Note: the PDK is modified. The flow below ran on IHP SG13G2 with a modified .lib file, in which the cells' delays, pin capacitances and power were randomly rescaled. The results are therefore not those of the original IHP SG13G2. The other PDK files (.lef, .gds, wire RC) are unchanged.

--- src/rtl/fgen_sweep_ctrl_pkg.sv ---
// Shared types and defaults for the function-generator sweep sequencer.
// Holds the FSM state enum, waveform encodings and default widths.
package PKG_FgenSweep;

  localparam int DELTA_W_DEF = 8;
  localparam int DWELL_W_DEF = 16;
  localparam int OUT_W_DEF   = 12;

  // Same encodings as the generator's own waveform type.
  typedef enum logic [1:0] {
    SAWTOOTH = 2'd0,
    TRIANGLE = 2'd1,
    SINE     = 2'd2
  } wave_t;

  typedef enum logic [1:0] {
    IDLE  = 2'd0,
    LOAD  = 2'd1,
    DWELL = 2'd2,
    STEP  = 2'd3
  } state_t;

  // Code 3 has no waveform of its own; fold it onto sawtooth.
  function automatic wave_t wave_norm(input logic [1:0] s);
    if (s == 2'd3) return SAWTOOTH;
    return wave_t'(s);
  endfunction

endpackage

--- src/rtl/fgen_sweep_ctrl_period_detect.sv ---
// Period-boundary detector: one-cycle pulse when the observed output
// falls to zero. Ports: clk, rst_n, i_clear, i_out, o_boundary.
module fgen_period_detect #(
  parameter int OUT_W = 12
) (
  input  logic             clk,
  input  logic             rst_n,
  input  logic             i_clear,
  input  logic [OUT_W-1:0] i_out,
  output logic             o_boundary
);

  logic [OUT_W-1:0] r_prev;

  // Clearing forces the history to zero so a zero that was already
  // present at the clear point is not mistaken for a fresh boundary.
  always_ff @(posedge clk or negedge rst_n) begin
    if (!rst_n) begin
      r_prev <= '0;
    end else if (i_clear) begin
      r_prev <= '0;
    end else begin
      r_prev <= i_out;
    end
  end

  assign o_boundary = !i_clear
                    && (i_out == '0)
                    && (r_prev != '0);

endmodule

--- src/rtl/fgen_sweep_ctrl.sv ---
// Frequency-sweep sequencer driving the function generator sel/delta.
// Ports: clk, rst_n, start, abort, cfg_*, fg_out in; fg_sel, fg_delta,
// busy, done, step_idx out. Macro FGEN_SWEEP_PINGPONG_EN: bounce
// between endpoints until abort instead of a single pass.
module fgen_sweep_ctrl
  import PKG_FgenSweep::*;
#(
  parameter int DELTA_W = DELTA_W_DEF,
  parameter int DWELL_W = DWELL_W_DEF,
  parameter int OUT_W   = OUT_W_DEF
) (
  input  logic               clk,
  input  logic               rst_n,
  input  logic               start,
  input  logic               abort,
  input  logic [1:0]         cfg_sel,
  input  logic [DELTA_W-1:0] cfg_delta_start,
  input  logic [DELTA_W-1:0] cfg_delta_stop,
  input  logic [DELTA_W-1:0] cfg_step,
  input  logic [DWELL_W-1:0] cfg_dwell,
  input  logic [OUT_W-1:0]   fg_out,
  output logic [1:0]         fg_sel,
  output logic [DELTA_W-1:0] fg_delta,
  output logic               busy,
  output logic               done,
  output logic [DELTA_W-1:0] step_idx
);

  localparam logic [DELTA_W-1:0] D_ONE =
    {{(DELTA_W-1){1'b0}}, 1'b1};
  localparam logic [DWELL_W:0] W_ONE =
    {{DWELL_W{1'b0}}, 1'b1};

  state_t r_state;
  state_t w_state_nxt;

  wave_t              r_sh_sel;
  logic [DELTA_W-1:0] r_sh_start;
  logic [DELTA_W-1:0] r_sh_stop;
  logic [DELTA_W-1:0] r_sh_step;
  logic [DWELL_W-1:0] r_sh_dwell;
  logic               r_up;

  logic [DWELL_W-1:0] r_dwell_cnt;
  logic [1:0]         r_fg_sel;
  logic [DELTA_W-1:0] r_fg_delta;
  logic               r_busy;
  logic [DELTA_W-1:0] r_step_idx;

  logic               w_bnd;
  logic               w_clear;
  logic [DWELL_W:0]   w_cnt_inc;
  logic               w_dwell_hit;
  logic [DELTA_W:0]   w_sum;
  logic [DELTA_W:0]   w_dif;
  logic [DELTA_W-1:0] w_next;
  logic               w_last;
  logic               w_accept;
  logic               w_hold;
  logic               w_done;

`ifdef FGEN_SWEEP_PINGPONG_EN
  logic               r_hold;
  logic [DELTA_W-1:0] w_rnext;
  logic               w_rlast;
`endif

  assign w_clear = (r_state == LOAD);

  fgen_period_detect #(
    .OUT_W(OUT_W)
  ) u_detect (
    .clk       (clk),
    .rst_n     (rst_n),
    .i_clear   (w_clear),
    .i_out     (fg_out),
    .o_boundary(w_bnd)
  );

  assign w_accept = start && !abort;

  assign w_cnt_inc   = {1'b0, r_dwell_cnt} + W_ONE;
  assign w_dwell_hit = w_bnd
                     && (w_cnt_inc >= {1'b0, r_sh_dwell});

  // Step arithmetic carries one extra bit so overshoot past the
  // top of the range and borrow below zero are both visible.
  always_comb begin
    w_sum  = {1'b0, r_fg_delta} + {1'b0, r_sh_step};
    w_dif  = {1'b0, r_fg_delta} - {1'b0, r_sh_step};
    w_next = r_up ? w_sum[DELTA_W-1:0]
                  : w_dif[DELTA_W-1:0];
    w_last = 1'b0;
    if (r_sh_step == '0)
      w_last = 1'b1;
    else if (r_fg_delta == r_sh_stop)
      w_last = 1'b1;
    else if (r_up)
      w_last = (w_sum > {1'b0, r_sh_stop});
    else
      w_last = w_dif[DELTA_W]
            || (w_dif[DELTA_W-1:0] < r_sh_stop);
  end

`ifdef FGEN_SWEEP_PINGPONG_EN
  // Move away from the endpoint just reached, towards the old start.
  always_comb begin
    w_rnext = r_up ? w_dif[DELTA_W-1:0]
                   : w_sum[DELTA_W-1:0];
    w_rlast = 1'b0;
    if (r_sh_step == '0)
      w_rlast = 1'b1;
    else if (r_fg_delta == r_sh_start)
      w_rlast = 1'b1;
    else if (r_up)
      w_rlast = w_dif[DELTA_W]
             || (w_dif[DELTA_W-1:0] < r_sh_start);
    else
      w_rlast = (w_sum > {1'b0, r_sh_start});
  end
  assign w_hold = r_hold;
`else
  assign w_hold = 1'b0;
`endif

  // State register
  always_ff @(posedge clk or negedge rst_n) begin
    if (!rst_n) r_state <= IDLE;
    else        r_state <= w_state_nxt;
  end

  // Next-state logic
  always_comb begin
    w_state_nxt = r_state;
    unique case (r_state)
      IDLE:  if (w_accept) w_state_nxt = LOAD;
      LOAD:  w_state_nxt = DWELL;
      DWELL: if (w_dwell_hit && !w_hold)
               w_state_nxt = STEP;
      STEP: begin
`ifdef FGEN_SWEEP_PINGPONG_EN
        w_state_nxt = DWELL;
`else
        w_state_nxt = w_last ? IDLE : DWELL;
`endif
      end
    endcase
    if (abort) w_state_nxt = IDLE;
  end

  // Outputs
  always_comb begin
    w_done = (r_state == STEP) && w_last && !abort;
  end

  // Datapath registers
  always_ff @(posedge clk or negedge rst_n) begin
    if (!rst_n) begin
      r_sh_sel    <= SAWTOOTH;
      r_sh_start  <= '0;
      r_sh_stop   <= '0;
      r_sh_step   <= '0;
      r_sh_dwell  <= '0;
      r_up        <= 1'b0;
      r_dwell_cnt <= '0;
      r_fg_sel    <= '0;
      r_fg_delta  <= '0;
      r_busy      <= 1'b0;
      r_step_idx  <= '0;
`ifdef FGEN_SWEEP_PINGPONG_EN
      r_hold      <= 1'b0;
`endif
    end else begin
      r_busy <= (w_state_nxt != IDLE);
      unique case (r_state)
        IDLE: begin
          if (w_accept) begin
            r_sh_sel   <= wave_norm(cfg_sel);
            r_sh_start <= cfg_delta_start;
            r_sh_stop  <= cfg_delta_stop;
            r_sh_step  <= cfg_step;
            r_sh_dwell <= (cfg_dwell == '0)
                        ? {{(DWELL_W-1){1'b0}}, 1'b1}
                        : cfg_dwell;
            r_up <= (cfg_delta_start <= cfg_delta_stop);
          end
        end
        LOAD: begin
          if (!abort) begin
            r_fg_sel    <= r_sh_sel;
            r_fg_delta  <= r_sh_start;
            r_dwell_cnt <= '0;
            r_step_idx  <= '0;
`ifdef FGEN_SWEEP_PINGPONG_EN
            r_hold      <= 1'b0;
`endif
          end
        end
        DWELL: begin
          if (!abort && w_bnd)
            r_dwell_cnt <= w_cnt_inc[DWELL_W-1:0];
        end
        STEP: begin
          if (!abort) begin
            r_dwell_cnt <= '0;
            if (r_step_idx != '1)
              r_step_idx <= r_step_idx + D_ONE;
`ifdef FGEN_SWEEP_PINGPONG_EN
            if (!w_last) begin
              r_fg_delta <= w_next;
            end else begin
              // Endpoint reached: reverse and swap the bounds.
              r_up       <= !r_up;
              r_sh_start <= r_sh_stop;
              r_sh_stop  <= r_sh_start;
              if (w_rlast) r_hold     <= 1'b1;
              else         r_fg_delta <= w_rnext;
            end
`else
            if (!w_last) r_fg_delta <= w_next;
`endif
          end
        end
      endcase
    end
  end

  assign fg_sel   = r_fg_sel;
  assign fg_delta = r_fg_delta;
  assign busy     = r_busy;
  assign done     = w_done;
  assign step_idx = r_step_idx;

endmodule
--- config.mk ---
export PLATFORM = ihp-sg13g2
export DESIGN_NAME = fgen_sweep_ctrl
export DESIGN_NICKNAME = d
export VERILOG_FILES = /design/src/rtl/fgen_sweep_ctrl_pkg.sv /design/src/rtl/fgen_sweep_ctrl_period_detect.sv /design/src/rtl/fgen_sweep_ctrl.sv
export SDC_FILE = /design/constraint.sdc
export NUM_CORES = 1
export LEC_CHECK = 0
export ABC_AREA = 1
export CORE_MARGIN = 25
export CORE_UTILIZATION = 63
export DETAILED_ROUTE_END_ITERATION = 6
export DONT_BUFFER_PORTS = 1
export GPL_TIMING_DRIVEN = 0
export LIB_FILES = /design/modified/sg13g2_stdcell_typ_1p20V_25C.lib
export PLACE_DENSITY_LB_ADDON = 0.2
export SLEW_MARGIN = 10
export SYNTH_ARGS = -nofsm -noshare
export SYNTH_HDL_FRONTEND = slang
export SYNTH_SLANG_ARGS = --single-unit
export TNS_END_PERCENT = 20
--- constraint.sdc ---
create_clock -name clk -period 3 [get_ports clk]
set_input_delay 0.15 -clock clk [delete_from_list [all_inputs] [get_ports clk]]
set_output_delay 0.15 -clock clk [all_outputs]
set_load 0.05 [all_outputs]
--- ihp-sg13g2_excerpts/config.mk ---
# Excerpt of ihp-sg13g2/config.mk
# A value set with ?= is a default, which the design's own settings replace.
export DONT_USE_CELLS += \
sg13g2_lgcp_1 \
sg13g2_sighold \
sg13g2_slgcp_1 \
sg13g2_dfrbp_2
export CORE_MARGIN ?= 17.5
export PLACE_DENSITY ?= 0.65
export MIN_ROUTING_LAYER    ?= Metal2
export MAX_ROUTING_LAYER    ?= Metal5
--- ihp-sg13g2_excerpts/tech.lef ---
# Excerpt of ihp-sg13g2/lef/sg13g2_tech.lef
LAYER Metal1
  TYPE ROUTING ;
  DIRECTION HORIZONTAL ;
  PITCH 0.42 ;
  WIDTH 0.16 ;
END Metal1
LAYER Metal2
  TYPE ROUTING ;
  DIRECTION VERTICAL ;
  PITCH 0.48 ;
  WIDTH 0.20 ;
END Metal2
LAYER Metal3
  TYPE ROUTING ;
  DIRECTION HORIZONTAL ;
  PITCH 0.42 ;
  WIDTH 0.20 ;
END Metal3
LAYER Metal4
  TYPE ROUTING ;
  DIRECTION VERTICAL ;
  PITCH 0.48 ;
  WIDTH 0.20 ;
END Metal4
LAYER Metal5
  TYPE ROUTING ;
  DIRECTION HORIZONTAL ;
  PITCH 0.42 ;
  WIDTH 0.20 ;
END Metal5
# Excerpt of ihp-sg13g2/lef/sg13g2_stdcell.lef
SITE CoreSite
  CLASS CORE ;
  SIZE 0.48 BY 3.78 ;
END CoreSite
--- ihp-sg13g2_excerpts/setRC.tcl ---
# Excerpt of ihp-sg13g2/setRC.tcl
# Resistance in kohm and capacitance in pF, per um of wire. Final timing uses extracted values instead.
set_layer_rc -layer Metal2 -resistance 2.53519E-03 -capacitance 1.69121E-04
set_layer_rc -layer Metal3 -resistance 1.54329E-03 -capacitance 1.82832E-04
set_layer_rc -layer Metal4 -resistance 6.31424E-04 -capacitance 1.66454E-04
set_layer_rc -layer Metal5 -resistance 6.84051E-04 -capacitance 8.57431E-05
set_wire_rc -signal -resistance 2.07259E-03 -capacitance 1.73072E-04
set_wire_rc -clock -resistance 2.48603E-03 -capacitance 1.44812E-04
--- ihp-sg13g2_excerpts/modified/cells.lib ---
/* modified .lib: these are not the original PDK's values */
/* An excerpt, not the whole library; the values are the modified ones that the flow read. It holds,
   for a selection of cell families, the type with the most total area after synthesis of run 1.
   Some cells of the worst setup path after synthesis of run 1 are included. Delay tables are given
   for some arcs of that path, cut to the rows and columns near its slews and loads. Further tables
   are examples, with their first few index points only. Everything else is left out. */
/* /design/modified/sg13g2_stdcell_typ_1p20V_25C.lib (modified) */
library (sg13g2_stdcell_typ_1p20V_25C) {
  delay_model : table_lookup;
  capacitive_load_unit (1,pf);
  leakage_power_unit : "1pW";
  time_unit : "1ns";
  voltage_unit : "1V";
  input_threshold_pct_fall : 50;
  input_threshold_pct_rise : 50;
  nom_voltage : 1.2;
  output_threshold_pct_fall : 50;
  output_threshold_pct_rise : 50;
  slew_lower_threshold_pct_fall : 20;
  slew_lower_threshold_pct_rise : 20;
  slew_upper_threshold_pct_fall : 80;
  slew_upper_threshold_pct_rise : 80;
  power_lut_template (POWER_7x7ds1) {
    variable_1 : input_transition_time;
    variable_2 : total_output_net_capacitance;
  }
  lu_table_template (TIMING_DELAY_7x7ds1) {
    variable_1 : input_net_transition;
    variable_2 : total_output_net_capacitance;
  }
  power_lut_template (passive_POWER_7x1ds1) {
    variable_1 : input_transition_time;
  }
  cell (sg13g2_a21oi_1) {
    area : 9.072;
    cell_leakage_power : 69.831;
    pin (Y) {
      direction : "output";
      function : "!((A1*A2)+B1)";
      max_capacitance : 0.3;
      timing () {
        related_pin : "A1";
        timing_sense : negative_unate;
        timing_type : combinational;
        cell_rise (TIMING_DELAY_7x7ds1) {
          index_1 ("0.0186, 0.0966, 0.174");
          index_2 ("0.001, 0.0234, 0.039");
          values ( \
            "0.0483175, 0.184064, 0.276798", \
            "0.0748272, 0.217497, 0.310668", \
            "0.0893387, 0.245606, 0.339962" \
          );
        }
      }
    }
    pin (A1) {
      direction : "input";
      capacitance : 0.00427977;
    }
    pin (A2) {
      direction : "input";
      capacitance : 0.00433028;
    }
    pin (B1) {
      direction : "input";
      capacitance : 0.00408717;
    }
  }
  cell (sg13g2_and2_1) {
    area : 9.072;
    cell_leakage_power : 68.805;
    pin (X) {
      direction : "output";
      function : "(A*B)";
      max_capacitance : 0.3;
      timing () {
        related_pin : "A";
        timing_sense : positive_unate;
        timing_type : combinational;
        cell_rise (TIMING_DELAY_7x7ds1) {
          index_1 ("0.0186, 0.0966");
          index_2 ("0.001, 0.0234");
          values ( \
            "0.0503861, 0.102662", \
            "0.0748503, 0.127866" \
          );
        }
      }
    }
    pin (A) {
      direction : "input";
      capacitance : 0.00264426;
    }
    pin (B) {
      direction : "input";
      capacitance : 0.00263756;
    }
  }
  cell (sg13g2_buf_1) {
    area : 7.2576;
    cell_leakage_power : 47.4363;
    pin (X) {
      direction : "output";
      function : "A";
      max_capacitance : 0.3;
    }
    pin (A) {
      direction : "input";
      capacitance : 0.00269343;
    }
  }
  cell (sg13g2_buf_8) {
    area : 23.5872;
    pin (X) {
      direction : "output";
      function : "A";
      max_capacitance : 2.4;
      timing () {
        related_pin : "A";
        timing_sense : positive_unate;
        timing_type : combinational;
        cell_fall (TIMING_DELAY_7x7ds1) {
          index_1 ("0.0966, 0.174");
          index_2 ("0.001, 0.1872");
          values ( \
            "0.126249, 0.210358", \
            "0.157421, 0.244256" \
          );
        }
      }
    }
    pin (A) {
      direction : "input";
      capacitance : 0.0101933;
    }
  }
  cell (sg13g2_dfrbpq_1) {
    area : 48.9888;
    cell_leakage_power : 372.677;
    pin (Q) {
      direction : "output";
      function : "IQ";
      max_capacitance : 0.3;
      timing () {
        related_pin : "CLK";
        timing_sense : non_unate;
        timing_type : rising_edge;
        cell_rise (TIMING_DELAY_7x7ds1) {
          index_1 ("0.0186, 0.0966, 0.174");
          index_2 ("0.0648, 0.108");
          values ( \
            "0.427662, 0.579481", \
            "0.4758, 0.627719", \
            "0.508218, 0.66009" \
          );
        }
      }
    }
    pin (CLK) {
      direction : "input";
      capacitance : 0.00396064;
      internal_power () {
        rise_power (passive_POWER_7x1ds1) {
          index_1 ("0.0186, 0.0966");
          values ( \
            "0.0113782, 0.0109803" \
          );
        }
      }
    }
    pin (D) {
      direction : "input";
      capacitance : 0.00203006;
    }
    pin (RESET_B) {
      direction : "input";
      capacitance : 0.00727392;
    }
    ff (IQ,IQN) {
      clear : "RESET_B'";
      clocked_on : "CLK";
      next_state : "D";
    }
  }
  cell (sg13g2_inv_1) {
    area : 5.4432;
    cell_leakage_power : 34.0217;
    pin (Y) {
      direction : "output";
      function : "!(A)";
      max_capacitance : 0.3;
      timing () {
        related_pin : "A";
        timing_sense : negative_unate;
        timing_type : combinational;
        cell_rise (TIMING_DELAY_7x7ds1) {
          index_1 ("0.0186, 0.0966");
          index_2 ("0.001, 0.0234");
          values ( \
            "0.0148066, 0.0611258", \
            "0.02868, 0.0917129" \
          );
        }
      }
    }
    pin (A) {
      direction : "input";
      capacitance : 0.00298215;
    }
  }
  cell (sg13g2_mux2_1) {
    area : 18.144;
    cell_leakage_power : 174.901;
    pin (X) {
      direction : "output";
      function : "(!S*A0)+(S*A1)";
      max_capacitance : 0.3;
      timing () {
        related_pin : "A0";
        timing_sense : positive_unate;
        timing_type : combinational;
        cell_rise (TIMING_DELAY_7x7ds1) {
          index_1 ("0.0186, 0.0966, 0.174");
          index_2 ("0.001, 0.0234");
          values ( \
            "0.102647, 0.1944", \
            "0.148788, 0.240974", \
            "0.180187, 0.273533" \
          );
        }
      }
    }
    pin (A0) {
      direction : "input";
      capacitance : 0.00328105;
    }
    pin (A1) {
      direction : "input";
      capacitance : 0.00340384;
    }
    pin (S) {
      direction : "input";
      capacitance : 0.00595937;
    }
  }
  cell (sg13g2_nand2_1) {
    area : 7.2576;
    cell_leakage_power : 41.4353;
    pin (Y) {
      direction : "output";
      function : "!(A*B)";
      max_capacitance : 0.3;
      internal_power () {
        related_pin : "B";
        rise_power (POWER_7x7ds1) {
          index_1 ("0.0186, 0.0966");
          index_2 ("0.001, 0.0234");
          values ( \
            "0.00214833, 0.00231082", \
            "0.00198032, 0.00216089" \
          );
        }
      }
    }
    pin (A) {
      direction : "input";
      capacitance : 0.0031168;
    }
    pin (B) {
      direction : "input";
      capacitance : 0.00321637;
    }
  }
  cell (sg13g2_nand2_2) {
    area : 10.8864;
    pin (Y) {
      direction : "output";
      function : "!(A*B)";
      max_capacitance : 0.6;
      timing () {
        related_pin : "A";
        timing_sense : negative_unate;
        timing_type : combinational;
        cell_fall (TIMING_DELAY_7x7ds1) {
          index_1 ("0.0186, 0.0966");
          index_2 ("0.001, 0.0468");
          values ( \
            "0.029147, 0.134911", \
            "0.0510974, 0.178379" \
          );
        }
      }
    }
    pin (A) {
      direction : "input";
      capacitance : 0.00603895;
    }
    pin (B) {
      direction : "input";
      capacitance : 0.00617018;
    }
  }
  cell (sg13g2_nand3_1) {
    area : 9.072;
    pin (Y) {
      direction : "output";
      function : "!(A*B*C)";
      max_capacitance : 0.3;
      timing () {
        related_pin : "A";
        timing_sense : negative_unate;
        timing_type : combinational;
        cell_rise (TIMING_DELAY_7x7ds1) {
          index_1 ("0.0186, 0.0966, 0.174");
          index_2 ("0.001, 0.0234");
          values ( \
            "0.0268995, 0.0938566", \
            "0.0517589, 0.138986", \
            "0.0640946, 0.174849" \
          );
        }
      }
    }
    pin (A) {
      direction : "input";
      capacitance : 0.00311015;
    }
    pin (B) {
      direction : "input";
      capacitance : 0.00325025;
    }
    pin (C) {
      direction : "input";
      capacitance : 0.0032175;
    }
  }
  cell (sg13g2_nor2_1) {
    area : 7.2576;
    cell_leakage_power : 38.974;
    pin (Y) {
      direction : "output";
      function : "!(A+B)";
      max_capacitance : 0.3;
      timing () {
        related_pin : "B";
        timing_sense : negative_unate;
        timing_type : combinational;
        cell_rise (TIMING_DELAY_7x7ds1) {
          index_1 ("0.0186, 0.0966");
          index_2 ("0.039, 0.0648, 0.108");
          values ( \
            "0.317312, 0.499605, 0.804959", \
            "0.360859, 0.543854, 0.849722" \
          );
        }
      }
    }
    pin (A) {
      direction : "input";
      capacitance : 0.00422655;
    }
    pin (B) {
      direction : "input";
      capacitance : 0.00405749;
    }
  }
  cell (sg13g2_o21ai_1) {
    area : 9.072;
    cell_leakage_power : 94.98;
    pin (Y) {
      direction : "output";
      function : "!((A1+A2)*B1)";
      max_capacitance : 0.3;
      timing () {
        related_pin : "A1";
        timing_sense : negative_unate;
        timing_type : combinational;
        cell_fall (TIMING_DELAY_7x7ds1) {
          index_1 ("0.0186, 0.0966");
          index_2 ("0.001, 0.0234");
          values ( \
            "0.0370742, 0.113107", \
            "0.0585698, 0.141244" \
          );
        }
      }
      internal_power () {
        related_pin : "B1";
        rise_power (POWER_7x7ds1) {
          index_1 ("0.0186, 0.0966");
          index_2 ("0.001, 0.0234, 0.039");
          values ( \
            "0.00310705, 0.00404926, 0.00403528", \
            "0.00282568, 0.00361624, 0.00368773" \
          );
        }
      }
    }
    pin (A1) {
      direction : "input";
      capacitance : 0.00428187;
    }
    pin (A2) {
      direction : "input";
      capacitance : 0.00424256;
    }
    pin (B1) {
      direction : "input";
      capacitance : 0.00407623;
    }
  }
  cell (sg13g2_or3_1) {
    area : 12.7008;
    cell_leakage_power : 99.9769;
    pin (X) {
      direction : "output";
      function : "(A+B+C)";
      max_capacitance : 0.3;
      timing () {
        related_pin : "A";
        timing_sense : positive_unate;
        timing_type : combinational;
        cell_rise (TIMING_DELAY_7x7ds1) {
          index_1 ("0.0186, 0.0966, 0.174");
          index_2 ("0.001, 0.0234");
          values ( \
            "0.0522907, 0.10708", \
            "0.085408, 0.140516", \
            "0.107924, 0.163916" \
          );
        }
      }
    }
    pin (A) {
      direction : "input";
      capacitance : 0.00308713;
    }
    pin (B) {
      direction : "input";
      capacitance : 0.00300788;
    }
    pin (C) {
      direction : "input";
      capacitance : 0.00285967;
    }
  }
  cell (sg13g2_xnor2_1) {
    area : 14.5152;
    cell_leakage_power : 167.5;
    pin (Y) {
      direction : "output";
      function : "!(A^B)";
      max_capacitance : 0.3;
      timing () {
        related_pin : "A";
        timing_sense : non_unate;
        timing_type : combinational;
        cell_rise (TIMING_DELAY_7x7ds1) {
          index_1 ("0.0186, 0.0966");
          index_2 ("0.001, 0.0234, 0.039");
          values ( \
            "0.0587478, 0.201328, 0.298455", \
            "0.0884928, 0.23607, 0.333589" \
          );
        }
      }
    }
    pin (A) {
      direction : "input";
      capacitance : 0.00685858;
    }
    pin (B) {
      direction : "input";
      capacitance : 0.00620774;
    }
  }
}
The following results are with the modified .lib, not the original.
-- Word level (Yosys, flattened, before mapping)
Index checks and enable logic that the tools add are counted.
- add/subtract/negate cells: 4
- magnitude comparators: 4
- equal/unequal tests: 12
- muxes and demuxes: 27
- bitwise gates (word level): 1
- reduce and logical (&&, ||, !) cells: 24
- operator list (operator ; count):
    2-to-1 mux 8 bit ; 7
    2-to-1 mux 16 bit ; 3
    case mux 16 bit (2 select lines) ; 1
    case mux 8 bit (2 select lines) ; 2
    adder 16 x 1 -> 17 bit (second input constant) ; 1
    greater-or-equal comparator 17 x 16 -> 1 bit ; 1
    logical NOT 16 bit ; 1
    logical NOT 12 bit ; 1
    2-to-1 mux 12 bit ; 1
    2-to-1 mux 2 bit ; 6
    nonzero test 12 bit ; 1
    != test 2 bit (second input constant) ; 5
    adder 8 x 8 -> 9 bit ; 1
    > comparator 9 x 8 -> 1 bit ; 1
    subtractor 8 x 8 -> 9 bit ; 1
    adder 8 x 1 -> 8 bit (second input constant) ; 1
    == test 8 bit ; 1
    <= comparator 8 bit ; 1
    logical NOT 8 bit ; 1
    < comparator 8 bit ; 1
    != test 8 bit (second input constant) ; 1
    case mux 2 bit (4 select lines) ; 1
    AND reduction 4 bit ; 2
    logical AND 1 bit ; 7
    other kinds (12) ; 23
- register bits: 92
- bits of input ports: 58
- output and inout bits: 20
- word-level logic and storage cells: 85

-- Depth between registers and ports, before layout
Gate-level depths: netlist of run 1.
- depth after elaboration: 10
- mapped depth: 24
- mapped depth without buffers: 24

-- Hierarchy
From an unflattened synthesis of run 1, not the netlist that was laid out.
- cell total of the unflattened synthesis: 693
- area total of the unflattened synthesis: 9677.9 µm²
- modules (own cells, without submodules) (module ; instances ; cells an instance ; area each (µm²) ; sequential area each (µm²)):
    fgen_sweep_ctrl ; 1 ; 640 ; 8748.9 ; 3919.1
    fgen_period_detect ; 1 ; 53 ; 929.0 ; 587.9

-- Worst setup path before layout of run 1
OpenSTA, ideal clock, no wires.
- path kind: register to output
- from: register r_fg_delta[1] (netlist: fg_delta[1])
- to: output port done
- arrival time: 2435 ps
- data required time: 2850 ps
- slack: 415 ps
- stages on the path, launching flop included: 22
- cell sequence: dfrbpq_1 nand2_1 nand2_1 nand2_1 nand2_1 nand2_2 nand2_1 nand2_1 nand2_1 nand2_1 nand2_1 nand2_2 nand3_1 nand2_1 nand2_1 nand2_1 and2_1 o21ai_1 and2_1 o21ai_1 buf_8 nor2_1
- longest elaborated chain between the ends: 8
- ends and longest elaborated chain (element ; RTL line ; text):
    start, declared ; fgen_sweep_ctrl.sv:46 ; logic [DELTA_W-1:0] r_fg_delta;
    start signal, assigned ; fgen_sweep_ctrl.sv:191 ; r_fg_delta <= r_sh_start;
    start signal, assigned ; fgen_sweep_ctrl.sv:220 ; if (!w_last) r_fg_delta <= w_next;
    subtractor 8 x 8 -> 9 bit ; fgen_sweep_ctrl.sv:90 ; w_dif = {1'b0, r_fg_delta} - {1'b0, r_sh_step};
    < comparator 8 bit ; fgen_sweep_ctrl.sv:102 ; || (w_dif[DELTA_W-1:0] < r_sh_stop);
    logical OR 1 bit ; fgen_sweep_ctrl.sv:102 ;
    2-to-1 mux 1 bit ; fgen_sweep_ctrl.sv:98 ; else if (r_up)
    2-to-1 mux 1 bit (*) ; fgen_sweep_ctrl.sv:96 ; else if (r_fg_delta == r_sh_stop)
    2-to-1 mux 1 bit (*) ; fgen_sweep_ctrl.sv:94 ; if (r_sh_step == '0)
    logical AND 1 bit (*) (2 in a row) ; fgen_sweep_ctrl.sv:153 ; w_done = (r_state == STEP) && w_last && !abort;
    end, declared ; fgen_sweep_ctrl.sv:25 ; output logic done,
Mark *: on every way between the ends. The rest lies on a longest branch, timed or not.

-- Worst setup path in the final report of run 1
Same ends and word-level chain as after synthesis.

-- The excerpt's cells in the synthesized netlist of run 1
- cells by type (cell type ; count ; area of all instances (µm²)):
    dfrbpq_1 ; 92 ; 4507.0
    nand2_1 ; 183 ; 1328.1
    o21ai_1 ; 73 ; 662.3
    inv_1 ; 81 ; 440.9
    nand3_1 ; 41 ; 372.0
    mux2_1 ; 17 ; 308.4
    nor2_1 ; 34 ; 246.8
    a21oi_1 ; 24 ; 217.7
    xnor2_1 ; 13 ; 188.7
    and2_1 ; 13 ; 117.9
    buf_1 ; 14 ; 101.6
    nand2_2 ; 6 ; 65.3
    buf_8 ; 1 ; 23.6
    or3_1 ; 1 ; 12.7
    types not in the excerpt (18) ; 80 ; 885.2
    total ; 673 ; 9478.2

-- Worst setup path after synthesis of run 1, arc by arc
OpenSTA, ideal clock, no wires.
- path kind: register to output
- launch clock arrival: 0.0000 ns
- arcs (cell type ; arc ; edges ; input slew (ns) ; load (pF) ; arc delay (ns)):
    dfrbpq_1 ; CLK to Q ; rise to rise ; 0.0000 ; 0.0700 ; 0.4343
    nand2_1 ; B to Y ; rise to fall ; 0.3680 ; 0.0161 ; 0.2149
    nand2_1 ; A to Y ; fall to rise ; 0.1525 ; 0.0105 ; 0.0995
    nand2_1 ; A to Y ; rise to fall ; 0.0800 ; 0.0123 ; 0.1080
    nand2_1 ; A to Y ; fall to rise ; 0.0929 ; 0.0061 ; 0.0653
    nand2_2 ; A to Y ; rise to fall ; 0.0550 ; 0.0092 ; 0.0602
    nand2_1 ; A to Y ; fall to rise ; 0.0481 ; 0.0032 ; 0.0395
    nand2_1 ; A to Y ; rise to fall ; 0.0441 ; 0.0092 ; 0.0780
    nand2_1 ; A to Y ; fall to rise ; 0.0812 ; 0.0032 ; 0.0498
    nand2_1 ; A to Y ; rise to fall ; 0.0442 ; 0.0092 ; 0.0780
    nand2_1 ; A to Y ; fall to rise ; 0.0812 ; 0.0061 ; 0.0612
    nand2_2 ; A to Y ; rise to fall ; 0.0555 ; 0.0123 ; 0.0681
    nand3_1 ; A to Y ; fall to rise ; 0.0686 ; 0.0063 ; 0.0618
    nand2_1 ; A to Y ; rise to fall ; 0.0660 ; 0.0060 ; 0.0709
    nand2_1 ; A to Y ; fall to rise ; 0.0568 ; 0.0063 ; 0.0533
    nand2_1 ; A to Y ; rise to fall ; 0.0450 ; 0.0057 ; 0.0619
    and2_1 ; A to X ; fall to fall ; 0.0515 ; 0.0042 ; 0.0597
    o21ai_1 ; A1 to Y ; fall to rise ; 0.0196 ; 0.0026 ; 0.0630
    and2_1 ; A to X ; rise to rise ; 0.0524 ; 0.0044 ; 0.0690
    o21ai_1 ; A1 to Y ; rise to fall ; 0.0266 ; 0.0131 ; 0.0807
    buf_8 ; A to X ; fall to fall ; 0.1231 ; 0.0316 ; 0.1509
    nor2_1 ; B to Y ; fall to rise ; 0.0391 ; 0.0500 ; 0.4066
- arrival time: 2.4345 ns
- data required time: 2.8500 ns
- slack: 0.4155 ns

The following results are with the modified .lib, not the original.
==> results_dict.tcl, run 1 <==
set metrics [dict create \
    status "finished with violations" \
    violations "max-fanout violations, negative setup slack" \
    pre_cts_slack_ps -396 \
    clock-sinks 92 \
    r2r_slack_ps 70 \
    r2r-end "fg_delta[4]$_DFFE_PN0P_" \
    drive_above_1_share 0.102 \
    crit_type "register to primary output" \
    relSlewSlack 0.816 \
    critPathRequiredTime_ps 2850 \
    rr_worst_depth 24 \
    vias_per_cell 6.29 \
    htreeDepth 4 \
    grt_max_degree 93 \
    synth_fp_nets 731 \
    grt_pass1_vias 4755 \
    cp_max_fo 6 \
    hpwl_mm 14.8 \
    num_io_pins 78 \
    synth-seq-cells 92 \
    path_cells "nand2_2 > buf_1 > o21ai_1 > nand2_2 > nand2_2 > nand2_2 > nand2_2 > nand2_2 > nand2_2 > nand2_2 > buf_8 > nand3_1 > nand2_1 > nand2_2 > nand2_2 > nand2_1 > and2_1 > o21ai_1 > nand2b_1 > o21ai_1 > buf_8 > buf_16 > nor2_2" \
    drc 0 \
    wl_per_cell_um 26.9 \
    tritoncts "built" \
    final_cell_mix "nand2_1 (153), dfrbpq_1 (87), inv_1 (79)" \
    netSwitchingFraction 0.277 \
    worstHoldPathType "primary input to register" \
    worst_slew_pin_slew_ps 462 \
    ir_drop_mv 7.69 \
    track_usage 0.0963 \
    core_area_um2 14700 \
    ant_nets 0 \
    ys_seq_area_frac 0.476 \
    endpoint_kind "primary output" \
    drv_fanout 2 \
    critPathBufInv 4 \
    setup_violations 1 \
    p_seq_frac 0.518 \
    fmax_mhz 328 \
    vias 4948 \
    start_util 0.643 \
    crit_path_max_incr_delay_ps 420 \
    fill_cells 589 \
    timing.rr.start "fg_delta[1]$_DFFE_PN0P_" \
    min_from "start" \
    drt_pre_antenna_iters 5 \
    netlist_instances 673 \
    die_x_um 173 \
    ys_types 32 \
    antenna_found_initial 0 \
    crit_path_start_kind "register" \
    stdcell_count 787 \
    dp.cells 688 \
    switchingPower_uw 1160 \
    tapCellCount 0 \
    synth_area_leader_cell "dfrbpq_1" \
    area_growth_pct 19.8 \
    yosysWarnings 1 \
    final.setup_skew_ps 6.05 \
    syn-cell-area_um2 9480 \
    total_power_uw 4170 \
    p_comb_frac 0.251 \
    die_h_um 173 \
    cp.arrival_ps 2890 \
    p_per_area_nw_per_um2 368 \
    antenna_cells 0 \
    holdPathEnd "r_sh_stop[7]$_DFFE_PN0P_" \
    clk_pin_slew_ps 50 \
    intPower_uw 3020 \
    p_clk_frac 0.231 \
    postSynthAreaPerCell_um2 14.1 \
    crit_top_cell "nand2_2" \
    hold_viol 0 \
    p_leak_uw 0.204 \
    numCtsBuffers 17 \
    grt_overflow 0 \
    fin_crit_sh 1.01 \
    synth.top_cell.area_share 0.476 \
    hold_ws_ps 30.5 \
    critPathSlowestCell "dfrbpq_2" \
    synth_ff_type "dfrbpq_1" \
    drtIter0Drc 320 \
    whs_path_depth 5 \
    finalCriticalPeriod_ps 3040 \
    synth.area.top_cells "dfrbpq_1 (48%), nand2_1 (14%), o21ai_1 (7.0%), inv_1 (4.7%), nand3_1 (3.9%)" \
    final_util 0.770 \
    drt_wl_total_mm 21.1 \
    drv_slew 0 \
    cts_buffer_depth 2 \
    grt_setup_unrepaired "true" \
    rows 32 \
    nets 843 \
    cp_top_family "simple AND/OR/NAND/NOR gates" \
    final_common_cell "nand2_1" \
    drv_cap 0 \
    io_buffers 0 \
    setup_slack_ps -44.3 \
    dieArea_um2 29800 \
    grt_pass1_wl_mm 32.3 \
    root_buffer "buf_4" \
    gp_congestion 0.503 \
    clk_latency_ps 480 \
]
[metrics by stage]
step	cell area [um2]	TNS, ps
floorplan	9480	0
global placement	9480	0
detailed placement	9590	-1220
CTS	11100	0
global route	11400	-447
finish	11400	-44.3
[state kept, by name (all words and copies together), names as in the netlist]
name / cells
u_detect.r_prev: 12
r_sh_step: 8
busy: 1
r_sh_stop: 8
r_sh_dwell: 16
r_state: 2
fg_sel: 2
r_up: 1
fg_delta: 8
step_idx: 8
r_dwell_cnt: 16
r_sh_sel: 2
r_sh_start: 8
[cells in the mapped netlist (13+ instances only)]
library cell / n
nand2_1: 183
dfrbpq_1: 92
inv_1: 81
o21ai_1: 73
nand3_1: 41
nor2_1: 34
a21oi_1: 24
mux2_1: 17
buf_1: 14
nor2b_1: 14
and2_1: 13
xnor2_1: 13
[worst max-delay path by stage]
stage / startpoint / to / depth (start not counted)
after floorplan: fg_delta[1]$_DFFE_PN0P_ / done / 21
after global placement: fg_delta[1]$_DFFE_PN0P_ / done / 21
after detailed placement: fg_delta[1]$_DFFE_PN0P_ / done / 22
after CTS: fg_delta[1]$_DFFE_PN0P_ / done / 22
after global routing: fg_delta[1]$_DFFE_PN0P_ / done / 23
final: fg_delta[1]$_DFFE_PN0P_ / done / 23
[routing by layer]
layer,global-route usage,wire length (um),vias to the layer above
Metal3,0.149,9220,238
Metal4,0.00277,1350,7
Metal1,-,-,2465
Metal5,0,23,-
Metal2,0.245,10500,2238
[worst min-delay path: stages]
cell and delay [ps]:
nand2_1 40, nor2_1 50, buf_4 120, nand2_1 70
o21ai_1 40
[cell families (layout without fill, tap and decap cells)]
| kind of cell | Yosys count | after routing | synth area share |
|---|---|---|---|
| buffers and inverters | 100 | 214 | 0.0647 |
| and+or+nand+nor | 334 | 334 | 0.287 |
| xor gates and xnor gates | 22 | 22 | 0.0337 |
| AOI/OAI and AO/OA | 108 | 108 | 0.107 |
| muxes | 17 | 17 | 0.0325 |
| DFF | 92 | 92 | 0.476 |
[repair_timing]
item / 4_1_cts / 5_1_grt
hold buffers: 57 / 1
resized for setup: 19 / 26
setup buffers: 6 / 15
pin swaps: 3 / 10
hold endpoints to repair: 147 / 92
gates cloned: 0 / 0
setup endpoints to repair: 9 / 1
[layout make-up]
cell class,count,area [um2],share of cell area
sequential,92,4520,0.398
multi-input combinational,481,4470,0.394
timing repair buffer,93,1300,0.115
inverter,83,463,0.0407
clock buffer,21,450,0.0396
buffer,17,154,0.0136
[power groups by stage]
stage,clock (uW),sequential (uW),combinational (uW)
after floorplan,0,2140,666
after global placement,0,2170,759
after detailed placement,0,2180,800
after CTS,977,2160,903
after global routing,1020,2180,1130
final,966,2160,1050
Note: power is estimated with default switching activity, not from simulation.
==> run 2, diff against run 1 <==
--- a/config.mk
+++ b/config.mk
@@ -16,5 +16,6 @@
 export SLEW_MARGIN = 10
 export SYNTH_ARGS = -nofsm -noshare
 export SYNTH_HDL_FRONTEND = slang
+export SYNTH_HIERARCHICAL = 1
 export SYNTH_SLANG_ARGS = --single-unit
 export TNS_END_PERCENT = 20
The following results are with the modified .lib, not the original.
==> run 2 against run 1 <==
Highest routed layer is now Metal4. Sequential cell count unchanged. Clock skew increased by 4.3 ps. Design area increased by 1.3%. The run ends with max-fanout violations unresolved. Clock power decreased by 1%. Sequential power about the same. Combinational power about the same. Total power increased by 0.35%. Maximum frequency increased by 2.4%. Synthesized cell count increased by 3.0%. Largest cell class is now multi-input combinational cells.
==> results_dict.tcl, run 2 <==
set metrics [dict create \
    status "finished with violations" \
    violations "max-fanout violations" \
    synth_fp_nets 751 \
    rr_worst_depth 22 \
    pre_cts_slack_ps -293 \
    synth_compound_area_frac 0.0988 \
    cts_buffer_depth 2 \
    drt_pre_antenna_iters 4 \
    stdcell_count 805 \
    intPower_uw 3040 \
    core_area_um2 14900 \
    synthSimpleGateAreaFrac 0.306 \
    final_cell_mix "nand2_1 (156), dfrbpq_1 (88), o21ai_1 (74)" \
    nets 861 \
    fin_setup_tns_ps 0 \
    p_comb_frac 0.253 \
    min_from "cfg_delta_start[5]" \
    final_common_cell "nand2_1" \
    io_buffers 0 \
    numCtsBuffers 17 \
    worstHoldPathType "primary input to register" \
    postSynthAreaPerCell_um2 14.0 \
    critPathSlowestCell "dfrbpq_2" \
    reg.largest.list "r_dwell_cnt: 16 flops, r_sh_dwell: 16 flops, u_detect/r_prev: 12 flops" \
    ys_types 33 \
    drv_slew 0 \
    crit_type "register to primary output" \
    rows 32 \
    ys_seq_area_frac 0.466 \
    total_power_uw 4190 \
    antenna_cells 0 \
    synth.top_cell.area_share 0.466 \
    area_growth_pct 18.9 \
    crit_top_cell "nand2_2" \
    vias_per_cell 6.11 \
    p_clk_frac 0.228 \
    cp_max_fo 6 \
    setup_violations 0 \
    switchingPower_uw 1150 \
    holdPathEnd "r_up$_DFFE_PN0P_" \
    drt_wl_total_mm 20.9 \
    p_per_area_nw_per_um2 364 \
    crit_path_start_kind "register" \
    final.setup_skew_ps 10.4 \
    finalCriticalPeriod_ps 2970 \
    grt_pass1_vias 4724 \
    drtIter0Drc 346 \
    netSwitchingFraction 0.275 \
    critPathBufInv 3 \
    drv_cap 0 \
    drv_fanout 3 \
    worst_slew_pin_slew_ps 473 \
    endpoint_kind "primary output" \
    grt_pass1_wl_mm 31.6 \
    cp_top_family "simple AND/OR/NAND/NOR gates" \
    die_x_um 174 \
    tapCellCount 0 \
    syn-cell-area_um2 9680 \
    num_io_pins 78 \
    critPathRequiredTime_ps 2850 \
    synth-seq-cells 92 \
    ant_nets 0 \
    p_seq_frac 0.519 \
    crit_path_max_incr_delay_ps 400 \
    whs_path_depth 7 \
    synth_mux_area_frac 0.0319 \
    hold_ws_ps 25.1 \
    relSlewSlack 0.811 \
    synth-xor-area-share 0.0300 \
    synth.cells.most_frequent "nand2_1 (183), dfrbpq_1 (92), inv_1 (76)" \
    cp.arrival_ps 2820 \
    antenna_found_initial 0 \
    r2r-end "busy$_DFF_PN0_" \
    grt_setup_unrepaired "true" \
    clk_pin_slew_ps 50 \
    die_h_um 174 \
    setup_slack_ps 28.0 \
    grt_max_degree 93 \
    synth_area_leader_cell "dfrbpq_1" \
    wl_per_cell_um 26.0 \
    fin_crit_sh 0.991 \
    ir_drop_mv 7.36 \
    p_leak_uw 0.201 \
    drive_above_1_share 0.107 \
    fmax_mhz 336 \
    synth.area.top_cells "dfrbpq_1 (47%), nand2_1 (14%), o21ai_1 (6.9%), nand3_1 (4.3%), inv_1 (4.3%)" \
    dieArea_um2 30300 \
    yosysWarnings 4 \
    hpwl_mm 15.2 \
    root_buffer "buf_4" \
    start_util 0.649 \
    clock-sinks 92 \
    synth_comb_area_leader "simple AND/OR/NAND/NOR gates" \
    clk_latency_ps 480 \
    r2r_slack_ps 110 \
    grt_overflow 0 \
    drc 0 \
    path_cells "xnor2_1 > inv_1 > nand2_2 > nand2_2 > nand2_2 > nand2_2 > nand2_2 > buf_1 > nand3_1 > nand2_1 > nand2_1 > nand2_1 > nand2_1 > nand2_1 > nand2_2 > o21ai_1 > and2_1 > o21ai_1 > buf_8 > nor2_2" \
    dp.cells 707 \
    timing.rr.start "fg_delta[2]$_DFFE_PN0P_" \
    gp_congestion 0.529 \
    synth_ff_type "dfrbpq_1" \
    yosysMostFrequentCell "nand2_1" \
    htreeDepth 4 \
    tritoncts "built" \
    hold_viol 0 \
    netlist_instances 693 \
    track_usage 0.0902 \
    vias 4915 \
]
==> run 2: layout make-up <==
type	instances	area, um2
clock buffers	21	450
inverters	84	481
flip-flops and latches	92	4510
repair buffers	92	1290
plain buffers	17	154
multi-input cells	499	4620
fillers	635	3420
==> run 2: worst max-delay path by stage <==
| stage | startpoint | endpoint | slack [ps] | depth (start not counted) |
|---|---|---|---|---|
| finish | fg_delta[2]$_DFFE_PN0P_ | done | 30 | 20 |
| detailed placement | fg_delta[1]$_DFFE_PN0P_ | done | -290 | 22 |
| floorplan | fg_delta[2]$_DFFE_PN0P_ | done | 470 | 21 |
| global placement | fg_delta[1]$_DFFE_PN0P_ | done | 80 | 22 |
| CTS | fg_delta[0]$_DFFE_PN0P_ | done | 7 | 24 |
| global route | fg_delta[4]$_DFFE_PN0P_ | done | -190 | 17 |
==> run 2: routing by layer <==
metal   track usage  vias to the layer above  wire length, um
Metal3        0.140                      176             9200
Metal1            -                     2517                -
Metal2        0.229                     2222            10700
Metal4      0.00145                        0              975
Metal5            0                        -                0
==> run 2: cell families after synthesis <==
| group | Yosys count |
|---|---|
| flops | 92 |
| simple gates | 360 |
| buf+inv | 102 |
| mux | 17 |
| compound gates | 102 |
| xor+xnor | 20 |
==> run 2: worst reg2reg max path: cells and delay by family, from the launching register on <==
family                    cells  stage delay, ps
and+or+nand+nor              17            1420
buffers and inverters         3             530
AOI/OAI and AO/OA             1             160
DFF                           1             400
xor gates and xnor gates      1             250
==> run 2: power by group through the flow <==
stage	registers, uW	clock network [uW]	logic (uW)
floorplan	2150	0	707
global placement	2190	0	804
detailed placement	2200	0	843
CTS	2180	966	916
global route	2190	1020	1150
finish	2170	956	1060
==> run 2: metrics by stage <==
stage           util  instance area [um2]
2_1_floorplan      -                 9680
3_3_place_gp   0.649                 9680
3_5_place_dp   0.655                 9780
4_1_cts        0.750                11200
5_1_grt        0.771                11500
6_report       0.771                11500
==> run 2: what timing repair did <==
action | CTS | global route
gates resized for setup | 12 | 26
pin swaps | 3 | 15
hold endpoints to repair | 155 | 56
hold buffers | 56 | 4
setup endpoints to repair | 9 | 9
setup buffers | 3 | 16
==> run 3, diff against run 2 <==
--- a/config.mk
+++ b/config.mk
@@ -5,9 +5,8 @@
 export SDC_FILE = /design/constraint.sdc
 export NUM_CORES = 1
 export LEC_CHECK = 0
-export ABC_AREA = 1
 export CORE_MARGIN = 25
-export CORE_UTILIZATION = 63
+export CORE_UTILIZATION = 64
 export DETAILED_ROUTE_END_ITERATION = 6
 export DONT_BUFFER_PORTS = 1
 export GPL_TIMING_DRIVEN = 0
@@ -16,6 +15,5 @@
 export SLEW_MARGIN = 10
 export SYNTH_ARGS = -nofsm -noshare
 export SYNTH_HDL_FRONTEND = slang
-export SYNTH_HIERARCHICAL = 1
 export SYNTH_SLANG_ARGS = --single-unit
 export TNS_END_PERCENT = 20
==> constraint.sdc (replaced) <==
create_clock -name clk -period 3.1 [get_ports clk]
set_input_delay 0.155 -clock clk [delete_from_list [all_inputs] [get_ports clk]]
set_output_delay 0.155 -clock clk [all_outputs]
set_load 0.05 [all_outputs]
The following results are with the modified .lib, not the original.
==> run 3 against run 2 <==
The run still ends with max-fanout violations unresolved. Register-to-register slack lost 60 ps. Die area grew 13%. Area after synthesis grew 20%. Combinational power grew 130%. Worst hold slack gained 29 ps. Worst setup slack lost 7.7 ps. Synthesized cell count grew 16%. Utilization grew 0.27 points. Design area grew 19%. Clock-buffer cell count is the same. Via count grew 37%. Largest power group is now combinational logic.
==> results_dict.tcl, run 3 <==
set metrics [dict create \
    io_buffers 0 \
    worstHoldPathType "primary input to register" \
    reg.largest.list "r_dwell_cnt: 16 flops, r_sh_dwell: 16 flops, u_detect.r_prev: 12 flops" \
    netlist_instances 805 \
    finalCriticalPeriod_ps 3080 \
    synth_area_leader_cell "dfrbpq_1" \
    syn-cell-area_um2 11600 \
    hpwl_mm 19.6 \
    crit_top_cell "nor2_2" \
    critPathSlowestCell "dfrbpq_2" \
    clk_latency_ps 480 \
    ys_types 33 \
    clock-sinks 92 \
    root_buffer "buf_4" \
    synth_fp_nets 863 \
    relSlewSlack 0.623 \
    htreeDepth 4 \
    postSynthAreaPerCell_um2 14.4 \
    vias_per_cell 7.10 \
    tritoncts "built" \
    final_common_cell "o21ai_1" \
    status "finished with violations" \
    rows 35 \
    dieArea_um2 34100 \
    synth.cells.most_frequent "o21ai_1 (99), dfrbpq_1 (92), nor2_1 (63)" \
    grt_pass1_wl_mm 42.9 \
    die_x_um 185 \
    ir_drop_mv 12.6 \
    worst_slew_pin_slew_ps 945 \
    nets 1004 \
    clk_pin_slew_ps 50 \
    setup_violations 0 \
    ant_nets 0 \
    num_io_pins 78 \
    crit_path_max_incr_delay_ps 370 \
    grt_max_degree 93 \
    ys_seq_area_frac 0.389 \
    grt_pass1_vias 6283 \
    gp_congestion 0.529 \
    drv_fanout 3 \
    numCtsBuffers 17 \
    fin_crit_sh 0.993 \
    cp_max_fo 8 \
    wl_per_cell_um 29.6 \
    yosysMostFrequentCell "o21ai_1" \
    area_growth_pct 18.2 \
    cts_buffer_depth 2 \
    fmax_mhz 325 \
    grt_setup_unrepaired "true" \
    core_area_um2 17700 \
    drc 0 \
    p_leak_uw 0.239 \
    path_cells "buf_8 > buf_4 > nor2_2 > nor2_2 > o21ai_1 > buf_8 > mux2_1 > nor3_2 > nor4_2 > nor4_2 > nand2_2 > or2_1 > nor2_2" \
    crit_type "register to primary output" \
    synth.top_cell.area_share 0.389 \
    antenna_found_initial 0 \
    critPathRequiredTime_ps 2940 \
    synth_ff_type "dfrbpq_1" \
    drv_slew 0 \
    yosysWarnings 1 \
    start_util 0.655 \
    drt_pre_antenna_iters 5 \
    violations "max-fanout violations" \
    grt_overflow 0 \
    hold_viol 0 \
    track_usage 0.110 \
    drtIter0Drc 653 \
    vias 6729 \
    endpoint_kind "primary output" \
    final.setup_skew_ps 12.2 \
    drv_cap 0 \
    die_h_um 185 \
    fin_setup_tns_ps 0 \
    p_per_area_nw_per_um2 400 \
    crit_path_start_kind "register" \
    final_cell_mix "o21ai_1 (99), buf_1 (97), dfrbpq_1 (84)" \
    tapCellCount 0 \
    drt_wl_total_mm 28.1 \
    drive_above_1_share 0.0939 \
    antenna_cells 0 \
    synth.area.top_cells "dfrbpq_1 (39%), o21ai_1 (7.7%), mux2_1 (6.1%), nor2_1 (3.9%), nand2_1 (3.8%)" \
    total_power_uw 5480 \
    cp.arrival_ps 2920 \
    synth-seq-cells 92 \
]
run 3: cell count changes after synthesis, moves of 11 or more:
cell,change
nand2b_1,+22
nor3_1,+12
nor2_1,+28
inv_1,-37
nor2b_1,+11
nand2_1,-123
a21o_1,+18
buf_1,+36
nor4_1,+17
mux2_1,+22
a221oi_1,+20
o21ai_1,+25
a22oi_1,+15
a21oi_1,+21
run 3: final cells by class:
type | instances | area, um2
multi-input cells | 599 | 6270
fillers | 738 | 4010
inverters | 40 | 220
flip-flops and latches | 92 | 4520
repair buffers | 123 | 1540
clock buffers | 21 | 450
plain buffers | 73 | 709
run 3: kinds of logic (layout without fill, tap and decap cells):
group	after synthesis	in the layout	share of synthesized area
AOI/OAI and AO/OA	201	201	0.177
xor gates and xnor gates	28	28	0.0350
buffers and inverters	114	257	0.0787
DFF	92	92	0.389
muxes	39	39	0.0610
and+or+nand+nor	331	331	0.260
run 3: path summary, 6_finish.rpt:
check | from | end | slack (ps) | depth (start not counted)
hold reg to reg | r_sh_sel[0]$_DFFE_PN0P_ | r_sh_sel[0]$_DFFE_PN0P_ | 360 | 2
min in group asynchronous | rst_n | r_sh_dwell[5]$_DFFE_PN0P_ | 70 | 1
max in group asynchronous | rst_n | r_sh_stop[0]$_DFFE_PN0P_ | 1880 | 1
setup / recovery | fg_delta[4]$_DFFE_PN0P_ | done | 20 | 13
hold / removal | cfg_dwell[7] | r_sh_dwell[0]$_DFFE_PN0P_ | 50 | 4
setup reg to reg | fg_delta[4]$_DFFE_PN0P_ | busy$_DFF_PN0_ | 50 | 20
run 3: what timing repair did:
| action | CTS | global route |
|---|---|---|
| gates resized for setup | 30 | 17 |
| endpoints found under the hold margin | 147 | 74 |
| setup endpoints to repair | 11 | 11 |
| hold buffers | 56 | 3 |
| setup buffers | 21 | 9 |
| pin swaps | 7 | 20 |
run 3: worst max-delay path: cells and delay by family (launching register included):
family | cells | cell delay, ps
DFF | 1 | 370
buffers and inverters | 3 | 460
AOI/OAI and AO/OA | 1 | 80
muxes | 1 | 180
and+or+nand+nor | 8 | 1350
run 3: where the power goes:
part | total, uW | switching (uW) | internal, uW
Clock | 943 | 379 | 563
Combinational | 2410 | 1260 | 1150
Sequential | 2130 | 227 | 1900
Total | 5480 | 1860 | 3620
run 3: per-layer routing:
layer	up-vias	GRT usage	part of all wire	wire [um]
Metal5	-	0	0.0012	34
Metal4	4	0.0123	0.090	2530
Metal3	415	0.148	0.38	10700
Metal2	3137	0.297	0.53	14800
Metal1	3173	-	-	-
run 3: per-stage QoR:
stage                     utilization  hold slack (ps)  instances  area [um2]  worst slack (ps)
after floorplan                     -              240        805       11600               503
after global placement          0.655              242        805       11600               108
after detailed placement        0.669              242        840       11900              -391
after CTS                       0.761             -167        937       13500             0.146
after global routing            0.774            -1.77        948       13700              -127
final                           0.774             53.9        948       13700              20.3
